$ cat config.mk
export PLATFORM = asap7
export DESIGN_NAME = dvp_tx
export DESIGN_NICKNAME = d
export VERILOG_FILES = /design/src/rtl/dvp_tx.sv
export SDC_FILE = /design/constraint.sdc
export NUM_CORES = 1
export LEC_CHECK = 0
export ABC_CLOCK_PERIOD_IN_PS = 300
export BUFFER_PORTS_ARGS = -buffer_cell BUFx2_ASAP7_75t_R
export CORE_MARGIN = 1.5
export CORE_UTILIZATION = 38
export CORNER = BC
export DETAILED_ROUTE_END_ITERATION = 8
export SLEW_MARGIN = 10
export SYNTH_ARGS = -nofsm -noshare
export SYNTH_HDL_FRONTEND = slang
export SYNTH_SLANG_ARGS = --single-unit
$ cat constraint.sdc
# times in ps, capacitances in fF
create_clock -name clk -period 300 [get_ports clk]
set_clock_uncertainty 20 [all_clocks]
set_input_delay 30 -clock clk [delete_from_list [all_inputs] [get_ports clk]]
set_output_delay 30 -clock clk [all_outputs]
set_load 1 [all_outputs]
$ cat src/rtl/dvp_tx.sv
// dvp_tx: DVP camera-style transmitter.
// Turns a 16-bit RGB565 pixel stream into vsync/href/8-bit byte timing,
// high byte first, one frame per start pulse. Used as an on-chip camera
// emulator for loopback and self-test of the capture path.
//
// Optional build macro DVP_TX_TEST_PATTERN_EN adds a test_mode input. A frame
// started with test_mode=1 sends a built-in row/col pattern instead of
// consuming the stream.
module dvp_tx #(
  parameter int WIDTH     = 24,
  parameter int HEIGHT    = 16,
  parameter int VSYNC_LEN = 20,
  parameter int VBP       = 40,
  parameter int HBLANK    = 20,
  parameter int VFP       = 20
) (
  input  logic        clk,
  input  logic        rst_n,
  input  logic        start,
  input  logic [15:0] pix_data,
  input  logic        pix_valid,
`ifdef DVP_TX_TEST_PATTERN_EN
  input  logic        test_mode,
`endif
  output logic        pix_ready,
  output logic        vsync,
  output logic        href,
  output logic [7:0]  data,
  output logic        busy,
  output logic        frame_done,
  output logic        underrun
);

  localparam int COL_W = (WIDTH  > 1) ? $clog2(WIDTH)  : 1;
  localparam int ROW_W = (HEIGHT > 1) ? $clog2(HEIGHT) : 1;

  localparam int T_MAX_A = (VSYNC_LEN > VBP) ? VSYNC_LEN : VBP;
  localparam int T_MAX_B = (HBLANK > VFP) ? HBLANK : VFP;
  localparam int T_MAX   = (T_MAX_A > T_MAX_B) ? T_MAX_A : T_MAX_B;
  localparam int TMR_W   = (T_MAX > 1) ? $clog2(T_MAX) : 1;

  localparam logic [TMR_W-1:0] VS_LAST  = TMR_W'(VSYNC_LEN - 1);
  localparam logic [TMR_W-1:0] VBP_LAST = TMR_W'(VBP - 1);
  localparam logic [TMR_W-1:0] HB_LAST  = TMR_W'(HBLANK - 1);
  localparam logic [TMR_W-1:0] VFP_LAST = TMR_W'(VFP - 1);
  localparam logic [COL_W-1:0] COL_LAST = COL_W'(WIDTH - 1);
  localparam logic [ROW_W-1:0] ROW_LAST = ROW_W'(HEIGHT - 1);

  // Every phase needs at least one cycle, otherwise the timer compares break.
  if (VSYNC_LEN < 1 || VBP < 1 || HBLANK < 1 || VFP < 1 || WIDTH < 1 || HEIGHT < 1) begin : g_param_check
    $error("dvp_tx: all geometry and phase parameters must be >= 1");
  end

  typedef enum logic [2:0] {
    IDLE    = 3'd0,
    VSYNC   = 3'd1,
    VBP_S   = 3'd2,
    LINE_HI = 3'd3,
    LINE_LO = 3'd4,
    HBLANK_S = 3'd5,
    VFP_S   = 3'd6
  } state_t;

  state_t           state_q, state_d;
  logic [TMR_W-1:0] timer_q, timer_d;
  logic [COL_W-1:0] col_q, col_d;
  logic [ROW_W-1:0] row_q, row_d;
  logic [15:0]      pix_q, pix_d;
  logic             busy_q, busy_d;
  logic             done_q, done_d;
  logic             underrun_q, underrun_d;
  logic             vsync_q, vsync_d;
  logic             href_q, href_d;
  logic [7:0]       data_q, data_d;
  logic             ready_q, ready_d;
  logic [15:0]      srcPix;
  logic             patternMode;

`ifdef DVP_TX_TEST_PATTERN_EN
  logic             pattern_q, pattern_d;
  logic [15:0]      patPix;

  // Built-in pattern for the pixel about to be sent: (row%8)*10 + (col%8).
  always_comb begin
    patPix = ((16'(row_d) & 16'd7) * 16'd10) + (16'(col_d) & 16'd7);
  end

  assign patternMode = pattern_q;
`else
  assign patternMode = 1'b0;
`endif

  // Pixel that enters the byte pipeline on a LINE_HI entry; a missing stream pixel is sent as zero.
  always_comb begin
    srcPix = pix_valid ? pix_data : 16'h0000;
`ifdef DVP_TX_TEST_PATTERN_EN
    if (pattern_q) begin
      srcPix = patPix;
    end
`endif
  end

  // Next-state, counter and look-ahead output logic; outputs are derived from the next state so they can be registered.
  always_comb begin
    state_d    = state_q;
    timer_d    = timer_q;
    col_d      = col_q;
    row_d      = row_q;
    busy_d     = busy_q;
    done_d     = 1'b0;
    underrun_d = underrun_q | (ready_q & ~pix_valid);
`ifdef DVP_TX_TEST_PATTERN_EN
    pattern_d  = pattern_q;
`endif

    case (state_q)
      IDLE: begin
        if (busy_q) begin
          busy_d = 1'b0;
        end else if (start) begin
          state_d    = VSYNC;
          busy_d     = 1'b1;
          underrun_d = 1'b0;
          timer_d    = '0;
          col_d      = '0;
          row_d      = '0;
`ifdef DVP_TX_TEST_PATTERN_EN
          pattern_d  = test_mode;
`endif
        end
      end
      VSYNC: begin
        if (timer_q == VS_LAST) begin
          state_d = VBP_S;
          timer_d = '0;
        end else begin
          timer_d = timer_q + TMR_W'(1);
        end
      end
      VBP_S: begin
        if (timer_q == VBP_LAST) begin
          state_d = LINE_HI;
          timer_d = '0;
        end else begin
          timer_d = timer_q + TMR_W'(1);
        end
      end
      LINE_HI: begin
        state_d = LINE_LO;
      end
      LINE_LO: begin
        if (col_q == COL_LAST) begin
          col_d   = '0;
          timer_d = '0;
          state_d = (row_q == ROW_LAST) ? VFP_S : HBLANK_S;
        end else begin
          col_d   = col_q + COL_W'(1);
          state_d = LINE_HI;
        end
      end
      HBLANK_S: begin
        if (timer_q == HB_LAST) begin
          state_d = LINE_HI;
          timer_d = '0;
          row_d   = row_q + ROW_W'(1);
        end else begin
          timer_d = timer_q + TMR_W'(1);
        end
      end
      VFP_S: begin
        if (timer_q == VFP_LAST) begin
          state_d = IDLE;
          timer_d = '0;
          done_d  = 1'b1;
        end else begin
          timer_d = timer_q + TMR_W'(1);
        end
      end
      default: begin
        state_d = IDLE;
      end
    endcase

    vsync_d = (state_d == VSYNC);
    href_d  = (state_d == LINE_HI) || (state_d == LINE_LO);

    pix_d  = pix_q;
    data_d = 8'h00;
    if (state_d == LINE_HI) begin
      pix_d  = srcPix;
      data_d = srcPix[15:8];
    end else if (state_d == LINE_LO) begin
      data_d = pix_q[7:0];
    end

    ready_d = ~patternMode &
              (((state_d == VBP_S)    && (timer_d == VBP_LAST)) ||
               ((state_d == HBLANK_S) && (timer_d == HB_LAST))  ||
               ((state_d == LINE_LO)  && (col_d != COL_LAST)));
  end

  // State, counters and all registered outputs; async reset aborts any frame in progress.
  always_ff @(posedge clk or negedge rst_n) begin
    if (!rst_n) begin
      state_q    <= IDLE;
      timer_q    <= '0;
      col_q      <= '0;
      row_q      <= '0;
      pix_q      <= '0;
      busy_q     <= 1'b0;
      done_q     <= 1'b0;
      underrun_q <= 1'b0;
      vsync_q    <= 1'b0;
      href_q     <= 1'b0;
      data_q     <= 8'h00;
      ready_q    <= 1'b0;
`ifdef DVP_TX_TEST_PATTERN_EN
      pattern_q  <= 1'b0;
`endif
    end else begin
      state_q    <= state_d;
      timer_q    <= timer_d;
      col_q      <= col_d;
      row_q      <= row_d;
      pix_q      <= pix_d;
      busy_q     <= busy_d;
      done_q     <= done_d;
      underrun_q <= underrun_d;
      vsync_q    <= vsync_d;
      href_q     <= href_d;
      data_q     <= data_d;
      ready_q    <= ready_d;
`ifdef DVP_TX_TEST_PATTERN_EN
      pattern_q  <= pattern_d;
`endif
    end
  end

  assign pix_ready  = ready_q;
  assign vsync      = vsync_q;
  assign href       = href_q;
  assign data       = data_q;
  assign busy       = busy_q;
  assign frame_done = done_q;
  assign underrun   = underrun_q;

endmodule
==> results of run 1 <==
[Yosys cell counts (5+ instances only)]
library cell,instances,area [µm²]
INVx1_ASAP7_75t_R,45,1.97
AND2x2_ASAP7_75t_R,6,0.525
OAI21x1_ASAP7_75t_R,5,0.583
AO21x1_ASAP7_75t_R,17,1.49
AND3x1_ASAP7_75t_R,16,1.40
OR4x1_ASAP7_75t_R,12,1.22
DFFASRHQNx1_ASAP7_75t_R,40,15.2
AO32x1_ASAP7_75t_R,11,1.28
NOR2x1_ASAP7_75t_R,6,0.525
OR3x1_ASAP7_75t_R,13,1.14
NAND2x1_ASAP7_75t_R,13,1.14
BUFx2_ASAP7_75t_R,8,0.583
[timing repair]
item	in CTS	in global routing
endpoints found under the hold margin	56	2
hold buffers	38	2
setup buffers	0	0
[routing by layer]
metal  share of wire (%)  vias to the layer above
M7                     0                        -
M6                     0                        0
M5                   4.7                        0
M4                   8.5                       30
M3                    49                      142
M2                    38                     1345
M1                     -                      970
[area by class of cell]
cell class / count / area, µm² / area share, %
Clock buffer: 6 / 0.539 / 1.33
Clock inverter: 2 / 0.175 / 0.430
Inverter: 46 / 2.03 / 4.98
Multi-Input combinational cell: 130 / 13.2 / 32.4
Sequential cell: 40 / 15.2 / 37.3
Tap cell: 66 / 1.92 / 4.73
Tie cell: 40 / 1.75 / 4.30
Timing Repair Buffer: 80 / 5.93 / 14.6
[layout by cell type (no fill, tap or decap), drive strengths merged, types with 5 or more instances in the layout]
master     instances
BUF               86
INV               48
DFFASRHQN         40
TIEHI             40
AO21              17
AND3              16
NAND2             13
OR3               13
OR4               12
AO32              11
NOR2               6
AND2               6
OAI21              5
[path summary, 6_finish.rpt]
check	cells past startpoint	slack (ps)	end	from
min	2	-2	data[6]	rst_n
max reg2reg	7	12	pix_ready	timer_q[2]
min reg2reg	1	25	busy	busy
min in group clk	3	2	col_q[2]	start
max	7	12	pix_ready	timer_q[2]
max in group asynchronous	2	227	timer_q[3]	rst_n
[through the flow]
step / area, µm² / hold WS [ps] / worst slack [ps] / instances
6_report: 40.7 / -1.54 / 12.3 / 410
2_1_floorplan: 33.2 / -6.90 / 25.0 / 268
4_1_cts: 40.5 / 0.000333 / 13.7 / 408
5_1_grt: 40.7 / 0.265 / 6.42 / 410
3_3_place_gp: 37.1 / 23.9 / 20.6 / 362
3_5_place_dp: 37.1 / 24.5 / 18.4 / 362
[kinds of logic after synthesis]
family | after synthesis | synth area share, %
flops | 40 | 48.2
buf+inv | 58 | 9.78
simple gates | 81 | 25.1
compound gates | 49 | 16.8
other cells | 1 | 0.139
[state kept, by name (all words and copies together) (netlist names)]
| register | flops |
|---|---|
| col_q | 5 |
| underrun | 1 |
| pix_ready | 1 |
| row_q | 4 |
| data | 8 |
| vsync | 1 |
| timer_q | 6 |
| frame_done | 1 |
| busy | 1 |
| href | 1 |
| pix_q | 8 |
| state_q | 3 |
[power breakdown]
group	total, W	switching (W)	leakage [nW]	internal [W]
Sequential	0.000124	0	4.30	0.000124
Clock	0.000113	0.0000708	0.500	0.0000425
Combinational	0.0000248	0.0000134	16.3	0.0000114
Total	0.000262	0.0000842	21.1	0.000177
[critical path: cells and delay by family (launching register included)]
family	cells	cell delay (ps)
AND/OR/NAND/NOR	5	138
flip-flops	1	59
AO/OA/AOI/OAI	2	58
==> impl_summary.txt, run 1 <==
----------------------------------------------------
[STA]
  Final setup violation count ... 0
  Final-report hold violation count ... 2
  Final Critical Period ... about 290 ps
  Highest clock rate ... about 3500 MHz
  Setup repair after global routing missed its margin ... no
  Normalized max-slew margin ... approximately 56%
  Actual transition at the worst max-transition pin ... roughly 140 ps
  Max-slew violation total from the final report ... 0
  Share of the cycle needed by the critical path after routing ... 95.9%
  Worst Hold Margin ... -1.54 ps
  Setup TNS ... 0 ps

[Die]
  Number of placement rows ... 33
  Vertical extent of the die ... around 12 µm
  Die area ... between 100 and 150 µm²
  Num ports ... 34
  Core Footprint ... between 80 and 90 µm²
  Effective utilization at floorplan ... between 30% and 40%
  Die boundary width ... 12.1 µm

[Drt]
  Antenna-violating nets left ... 0
  Detail Route M4 WL ... ~54 µm
  Total vias in the final route ... 2487
  Initial DRT Pass Iterations ... 2
  Aggregate routed wire length ... 639 µm
  DR WL M3 ... around 310 µm
  DRC marker count from the first detailed-route iteration ... 80
  M2 Routed Length ... 242 µm
  DRC ... 0
  Wire length per cell ... approximately 1.6 µm
  Detailed-route vias per instance ... around 6

[Outcome]
  Run status ... finished, violations left
  Violated checks ... hold timing

[Global routing]
  Fraction of M4 tracks used by global routing ... 1.32%
  Largest net degree at the start of global routing ... between 40 and 50
  GR Util M2 ... 12.1%
  Wire length of the first global-routing pass ... approximately 1.1 mm
  Grt peak-use layer ... M2
  Via count of the first global-routing pass ... between 2000 and 2500
  All-layer global routing usage ... approximately 5.3%
  M3 Track Usage GR ... 10.5%
  Overflow left after global routing ... 0

[Power]
  IR drop worst, VDD ... around 1.6 mV
  Power Total ... around 0.00026 W
  Power per cell area ... approximately 6400 mW/mm²
  Leakage power summed over all cells ... 21.1 nW

[Run]
  Number of max-capacitance violations reported ... 0

[Logic synthesis]
  Count of unique library cells instantiated by Yosys ... 29
  Proportion of synthesized flip-flops having asynchronous set or reset ... 100%
  Sequential area share after synthesis ... around 48%
  Synthesized instance count ... about 230
  Average size of a mapped cell ... around 0.14 µm²
  Number of register bits inferred by synthesis ... 40
  Synth Cell Area ... between 30 and 40 µm²
  Number of synthesis warnings ... 1
  Flip-flop cell with the highest count after synthesis ... DFFASRHQNx1_ASAP7_75t_R

[CTS]
  CTS tree ... done
  Cts bufs inserted ... 5
  Worst-path clk slew ... 28 ps
  H-tree levels ... 2
  Clock sinks ... 40
  CTS root buffer ... BUFx2_ASAP7_75t_R
  Skew-Pair Late Insertion Delay ... about 41 ps
  Post-cts sizing count ... 0
  Number of buffers on the longest clock path ... 2

[Finish]
  Layout cell share with drive strength beyond 1 ... a little under a third
  Relative area change from synthesis to final layout ... 29.3%
  Total number of nets in the final design ... roughly 360
  Core utilization of the finished layout ... between 50% and 60%
  Antenna cells ... 0
  Fillers ... approximately 440

[Critical path]
  Nature of the critical path startpoint ... flip-flop
  Critical-path top delay cell ... DFFASRHQNx1_ASAP7_75t_R
  Largest stage delay on the critical path ... about 60 ps
  Biggest fanout along the worst timing path ... 5
  Cell repeated most along the worst path ... OR4x1_ASAP7_75t_R
  Worst Path Class, Setup ... reg -> reg
  Endpoint kind of the worst setup timing path ... flip-flop
  Arrival time reported for the critical path endpoint ... between 200 and 300 ps
  Required time of the worst setup path ... approximately 310 ps
  Cell breakdown of the critical path ... OR3x1 -> OR5x1 -> AO32x1 -> AO22x2 -> OR4x1 -> OR4x1 -> NAND3x1

[Min path]
  Hold crit path type ... in -> async

[Placement]
  Half-perimeter wire length after detailed placement ... 451 µm
  Total of buffers placed on input and output ports ... 33
  Last weighted congestion value of the routability-driven placer ... approximately 0.53

----------------------------------------------------
Note: power is estimated with default switching activity, not from simulation.
==> run 2: changes to the inputs <==
GPL_TIMING_DRIVEN = 0   (was unset)
SETUP_SLACK_MARGIN = 40.0   (was unset)
==> impl_summary.txt, run 2 (synthesis gave the netlist of run 1 again) <==
----------------------------------------------------
[Finish]
  Layout cell share with drive strength beyond 1 ... between 30% and 40%
  Register cell area after layout ... around 15 µm²
  Antenna cells ... 0
  Most common library cell in the layout ignoring fill and taps ... BUFx2_ASAP7_75t_R
  Fillers ... 467
  Layout Cells excl Fill ... ~430
  Leading cell types in the layout, fill and taps excluded ... BUFx2_ASAP7_75t_R, INVx1_ASAP7_75t_R, DFFASRHQNx1_ASAP7_75t_R, TIEHIx1_ASAP7_75t_R, AO21x1_ASAP7_75t_R
  Relative area change from synthesis to final layout ... 35.5%
  Total number of nets in the final design ... 379
  Combined area of the multi-input logic cells ... 13.3 µm²
  Post-Layout Inst Area ... about 43 µm²

[STA]
  Max-slew violation total from the final report ... 0
  Final Critical Period ... ~270 ps
  Setup repair after global routing missed its margin ... yes
  Setup TNS ... 0 ps
  Final setup violation count ... 0
  Final-report hold violation count ... 3
  Worst Slack Setup Final ... roughly 28 ps
  Share of the cycle needed by the critical path after routing ... ~90%
  Highest clock rate ... roughly 3700 MHz
  Actual transition at the worst max-transition pin ... between 100 and 150 ps
  Worst Hold Margin ... -0.584 ps
  Normalized max-slew margin ... between 50% and 60%

[Power]
  Reg power frac ... a little under half
  Power per cell area ... between 6000 and 7000 mW/mm²
  Leakage power summed over all cells ... approximately 24 nW
  Switching power ... 0.0000860 W
  Power share of the clock group ... 43.5%
  IR drop worst, VDD ... 1.89 mV
  Switching Share ... approximately 33%
  Internal power consumption ... around 0.00018 W
  Part of the power in combinational logic ... under 10%

[Die]
  Vertical extent of the die ... approximately 12 µm
  Die boundary width ... 12.1 µm
  Core Footprint ... 80.8 µm²
  Number of placement rows ... 33
  Die area ... 146 µm²
  Effective utilization at floorplan ... between 30% and 40%
  Num ports ... 34

[Critical path]
  Worst Path Class, Setup ... reg -> reg
  Critical-path top delay cell ... DFFASRHQNx1_ASAP7_75t_R
  Nature of the critical path startpoint ... flip-flop
  Required time of the worst setup path ... 307 ps
  Endpoint kind of the worst setup timing path ... flip-flop
  Cell repeated most along the worst path ... OR4x1_ASAP7_75t_R
  Largest stage delay on the critical path ... 46 ps
  Arrival time reported for the critical path endpoint ... 279 ps
  Cell breakdown of the critical path ... BUFx6f -> BUFx3 -> OR5x1 -> AO32x1 -> AO22x2 -> OR4x1 -> OR4x1 -> NAND3x1
  Biggest fanout along the worst timing path ... 6

[Global routing]
  Via count of the first global-routing pass ... roughly 2500
  Wire length of the first global-routing pass ... approximately 1.1 mm
  Overflow left after global routing ... 0
  All-layer global routing usage ... about 5.7%
  Largest net degree at the start of global routing ... 41

[CTS]
  Number of buffers on the longest clock path ... 2
  Clock sinks ... 40
  CTS tree ... done
  Cts bufs inserted ... 5
  Skew-Pair Late Insertion Delay ... between 40 and 50 ps
  Worst-path clk slew ... between 20 and 30 ps
  CTS root buffer ... BUFx2_ASAP7_75t_R
  H-tree levels ... 2

[Drt]
  Total vias in the final route ... 2556
  M2 Routed Length ... 262 µm
  Detailed-route vias per instance ... about 6.0
  DRC ... 0
  Aggregate routed wire length ... between 600 and 700 µm
  Initial DRT Pass Iterations ... 3
  Antenna-violating nets left ... 0
  DRC marker count from the first detailed-route iteration ... 70
  DR WL M3 ... 338 µm
  Detail Route M4 WL ... approximately 42 µm
  Wire length per cell ... about 1.6 µm

[Min path]
  Hold crit path type ... in -> async

[Placement]
  Last weighted congestion value of the routability-driven placer ... approximately 0.52
  Instance area after placement ... about 37 µm²
  Placement Setup Slack ... ~23 ps
  Half-perimeter wire length after detailed placement ... approximately 470 µm
  Placed Cells ... about 370
  Total of buffers placed on input and output ports ... 32

[Run]
  Number of max-capacitance violations reported ... 0

[Outcome]
  Run status ... finished, violations left
  Violated checks ... hold timing

----------------------------------------------------
run 2: cell count changes in the layout (fill, tap and decap cells not counted), sizes merged:
cell  delta
BUF     +16
run 2: worst paths after layout:
path / depth (start not counted) / slack, ps / end / start
worst min-delay path: 2 / -0.6 / data[5] / rst_n
min in group clk: 4 / 2 / pix_q[5] / pix_data[5]
worst max-delay path: 8 / 28 / pix_ready / timer_q[1]
max in group asynchronous: 2 / 230 / timer_q[4] / rst_n
worst min register to register: 1 / 24 / busy / busy
worst max register to register: 8 / 28 / pix_ready / timer_q[1]
run 2: repair_timing:
action | CTS | global route
resized for setup | 7 | 1
hold buffers | 33 | 1
cloned | 1 | 0
hold endpoints to repair | 56 | 1
endpoints found under the setup margin | 11 | 17
setup buffers | 14 | 3
pin swaps | 8 | 21
run 2: metal layers:
metal  up-vias  GRT usage (%)  share of wire [%]
M1        1002              -                  -
M2        1410           12.8                 38
M3         110           11.6                 50
M4          34           1.21                6.2
M5           0           2.44                5.4
M6           0              0                  0
M7           -              0                  0
run 2: critical path: cells and delay by family (launching register included):
kind                   cells  cell delay, ps
AO/OA/AOI/OAI              2              57
flip-flops                 1              46
buffers and inverters      2              31
AND/OR/NAND/NOR            4             103
run 2: area by class of cell:
type	instances	area share, %
clock buffer	6	1.27
tie	40	4.10
multi-input combinational	130	31.2
tap	66	4.51
buffer	12	2.63
clock inverter	2	0.410
timing repair buffer	84	15.5
inverter	46	4.75
sequential	40	35.6
run 2: stage by stage:
step | utilization [%] | total power, W
after CTS | 52.3 | 0.000266
after detailed placement | 46.3 | 0.000143
final | 52.7 | 0.000264
after global placement | 46.3 | 0.000143
after floorplan | - | 0.000134
after global routing | 52.7 | 0.000274
run 2: power by group through the flow:
| stage | Combinational, W | Clock, W | Sequential (W) |
|---|---|---|---|
| final | 0.0000255 | 0.000115 | 0.000124 |
| after global routing | 0.0000272 | 0.000123 | 0.000124 |
| after CTS | 0.0000249 | 0.000118 | 0.000124 |
| after detailed placement | 0.0000156 | 0 | 0.000128 |
| after global placement | 0.0000155 | 0 | 0.000128 |
| after floorplan | 0.00000614 | 0 | 0.000128 |
==> run 3: changes to the inputs <==
CTS_CLUSTER_DIAMETER = 40   (was unset)
GPL_TIMING_DRIVEN = 1   (was 0)
==> impl_summary.txt, run 3 (synthesis gave the netlist of run 1 again) <==
----------------------------------------------------
[Outcome]
  Run status ... finished, final reports clean

[Drt]
  Initial DRT Pass Iterations ... 4
  Top Layer Used ... M5
  Wire length per cell ... 1.60 µm
  M2 Routed Length ... between 200 and 250 µm
  Antenna-violating nets left ... 0
  Total vias in the final route ... approximately 2500
  DRC marker count from the first detailed-route iteration ... 90
  DR WL M3 ... about 330 µm
  Detail Route M4 WL ... 50 µm
  DRC ... 0
  Aggregate routed wire length ... between 600 and 700 µm
  Detailed-route vias per instance ... a little over 6

[Global routing]
  Overflow left after global routing ... 0
  Wire length of the first global-routing pass ... 1.06 mm
  All-layer global routing usage ... roughly 5.5%
  Largest net degree at the start of global routing ... between 40 and 50
  Via count of the first global-routing pass ... 2224

[STA]
  Worst Slack Setup Final ... roughly 35 ps
  Final-report hold violation count ... 0
  Setup repair after global routing missed its margin ... yes
  Normalized max-slew margin ... 59.3%
  Highest clock rate ... 3770 MHz
  Setup TNS ... 0 ps
  Final setup violation count ... 0
  Final Critical Period ... ~270 ps
  Share of the cycle needed by the critical path after routing ... 88.4%
  Worst Hold Margin ... roughly 1.6 ps
  Actual transition at the worst max-transition pin ... 130 ps
  Max-slew violation total from the final report ... 0

[Finish]
  Antenna cells ... 0
  Layout cell share with drive strength beyond 1 ... between 30 and 40%
  Relative area change from synthesis to final layout ... 31.5%
  Leading cell types in the layout, fill and taps excluded ... BUFx2_ASAP7_75t_R, INVx1_ASAP7_75t_R, DFFASRHQNx1_ASAP7_75t_R, TIEHIx1_ASAP7_75t_R
  Post-Layout Inst Area ... 41.4 µm²
  Combined area of the multi-input logic cells ... between 10 and 15 µm²
  Register cell area after layout ... roughly 15 µm²
  Most common library cell in the layout ignoring fill and taps ... BUFx2_ASAP7_75t_R
  Total number of nets in the final design ... ~370
  Fillers ... between 400 and 500

[CTS]
  Cts bufs inserted ... 5
  CTS tree ... done
  Worst-path clk slew ... 27 ps
  CTS root buffer ... BUFx2_ASAP7_75t_R
  Skew-Pair Late Insertion Delay ... 40 ps
  H-tree levels ... 2
  Number of buffers on the longest clock path ... 2
  Clock sinks ... 40

[Placement]
  Half-perimeter wire length after detailed placement ... approximately 460 µm
  Last weighted congestion value of the routability-driven placer ... approximately 0.53
  Total of buffers placed on input and output ports ... 33
  Instance area after placement ... approximately 37 µm²
  Placement Setup Slack ... ~26 ps

[Critical path]
  Worst Path Class, Setup ... reg -> reg
  Nature of the critical path startpoint ... flip-flop
  Endpoint kind of the worst setup timing path ... flip-flop
  Biggest fanout along the worst timing path ... 6
  Critical path launch point ... timer_q[1]
  Arrival time reported for the critical path endpoint ... 272 ps
  Worst reg2reg path startpoint ... timer_q[1]
  Required time of the worst setup path ... 307 ps

[Min path]
  Hold crit path type ... in -> async

[Die]
  Number of placement rows ... 33
  Die boundary width ... ~12 µm
  Core Footprint ... 80.8 µm²
  Die area ... around 150 µm²
  Vertical extent of the die ... approximately 12 µm
  Num ports ... 34
  Effective utilization at floorplan ... about two fifths

[Power]
  Leakage power summed over all cells ... approximately 22 nW
  Reg power frac ... between 40 and 50%
  Internal power consumption ... between 0.00015 and 0.0002 W
  Switching power ... around 0.000082 W
  Power per cell area ... 6390 mW/mm²
  Switching Share ... 31.0%
  Power share of the clock group ... between 40% and 50%
  IR drop worst, VDD ... about 2.5 mV
  Part of the power in combinational logic ... 9.4%

[Run]
  Number of max-capacitance violations reported ... 0

----------------------------------------------------
-- run 3: cell types whose count changed in the layout (fill, tap and decap cells not counted), sizes merged --
cell / previous run / this run
BUF: 102 / 89
INV: 48 / 47
AND2: 6 / 7
-- run 3: repair_timing --
action	in CTS	in global routing
hold buffers	32	2
cloned	0	1
setup buffers	6	6
pin swaps	5	9
gates resized for setup	1	3
endpoints found under the setup margin	17	17
hold endpoints to repair	56	2
-- run 3: final timing paths --
path,end,slack [ps],cells after the start
min reg2reg,busy,24,1
min,data[5],2,2
max in group asynchronous,timer_q[0],230,2
max,pix_ready,35,8
min in group clk,col_q[2],3,3
max reg2reg,pix_ready,35,8
-- run 3: layout make-up --
class | count | share of cell area [%]
clock buffer | 6 | 1.44
inverter | 46 | 4.93
multi-input combinational | 131 | 32.4
timing repair buffer | 83 | 15.5
clock inverter | 1 | 0.211
tie | 40 | 4.23
tap | 66 | 4.65
sequential | 40 | 36.6
-- run 3: through the flow --
stage / power, W / instances / utilization (%)
final: 0.000264 / 413 / 51.2
after floorplan: 0.000134 / 268 / -
after global routing: 0.000274 / 413 / 51.2
after global placement: 0.000143 / 359 / 45.5
after CTS: 0.000265 / 404 / 49.9
after detailed placement: 0.000143 / 359 / 45.5
-- run 3: metal layers --
layer  global-route usage (%)  vias to the layer above
M1                          -                      978
M2                       12.3                     1393
M3                       10.6                      132
M4                       1.45                       36
M5                       2.57                        0
M6                          0                        0
M7                          0                        -
-- run 3: power groups by stage --
stage / Clock [W] / Combinational (W) / Sequential (W)
4_1_cts: 0.000118 / 0.0000242 / 0.000124
3_3_place_gp: 0 / 0.0000152 / 0.000128
2_1_floorplan: 0 / 0.00000614 / 0.000128
5_1_grt: 0.000124 / 0.0000266 / 0.000124
3_5_place_dp: 0 / 0.0000152 / 0.000128
6_report: 0.000116 / 0.0000249 / 0.000124
-- run 3: critical path, cell delays in order, from the launching register on --
cell	delay, ps
DFFASRHQNx1_ASAP7_75t_R	59
OR3x1_ASAP7_75t_R	30
OR5x1_ASAP7_75t_R	35
AO32x1_ASAP7_75t_R	26
BUFx3_ASAP7_75t_R	16
AOI22x1_ASAP7_75t_R	16
AND4x1_ASAP7_75t_R	27
NAND3x1_ASAP7_75t_R	10
NAND3x1_ASAP7_75t_R	12
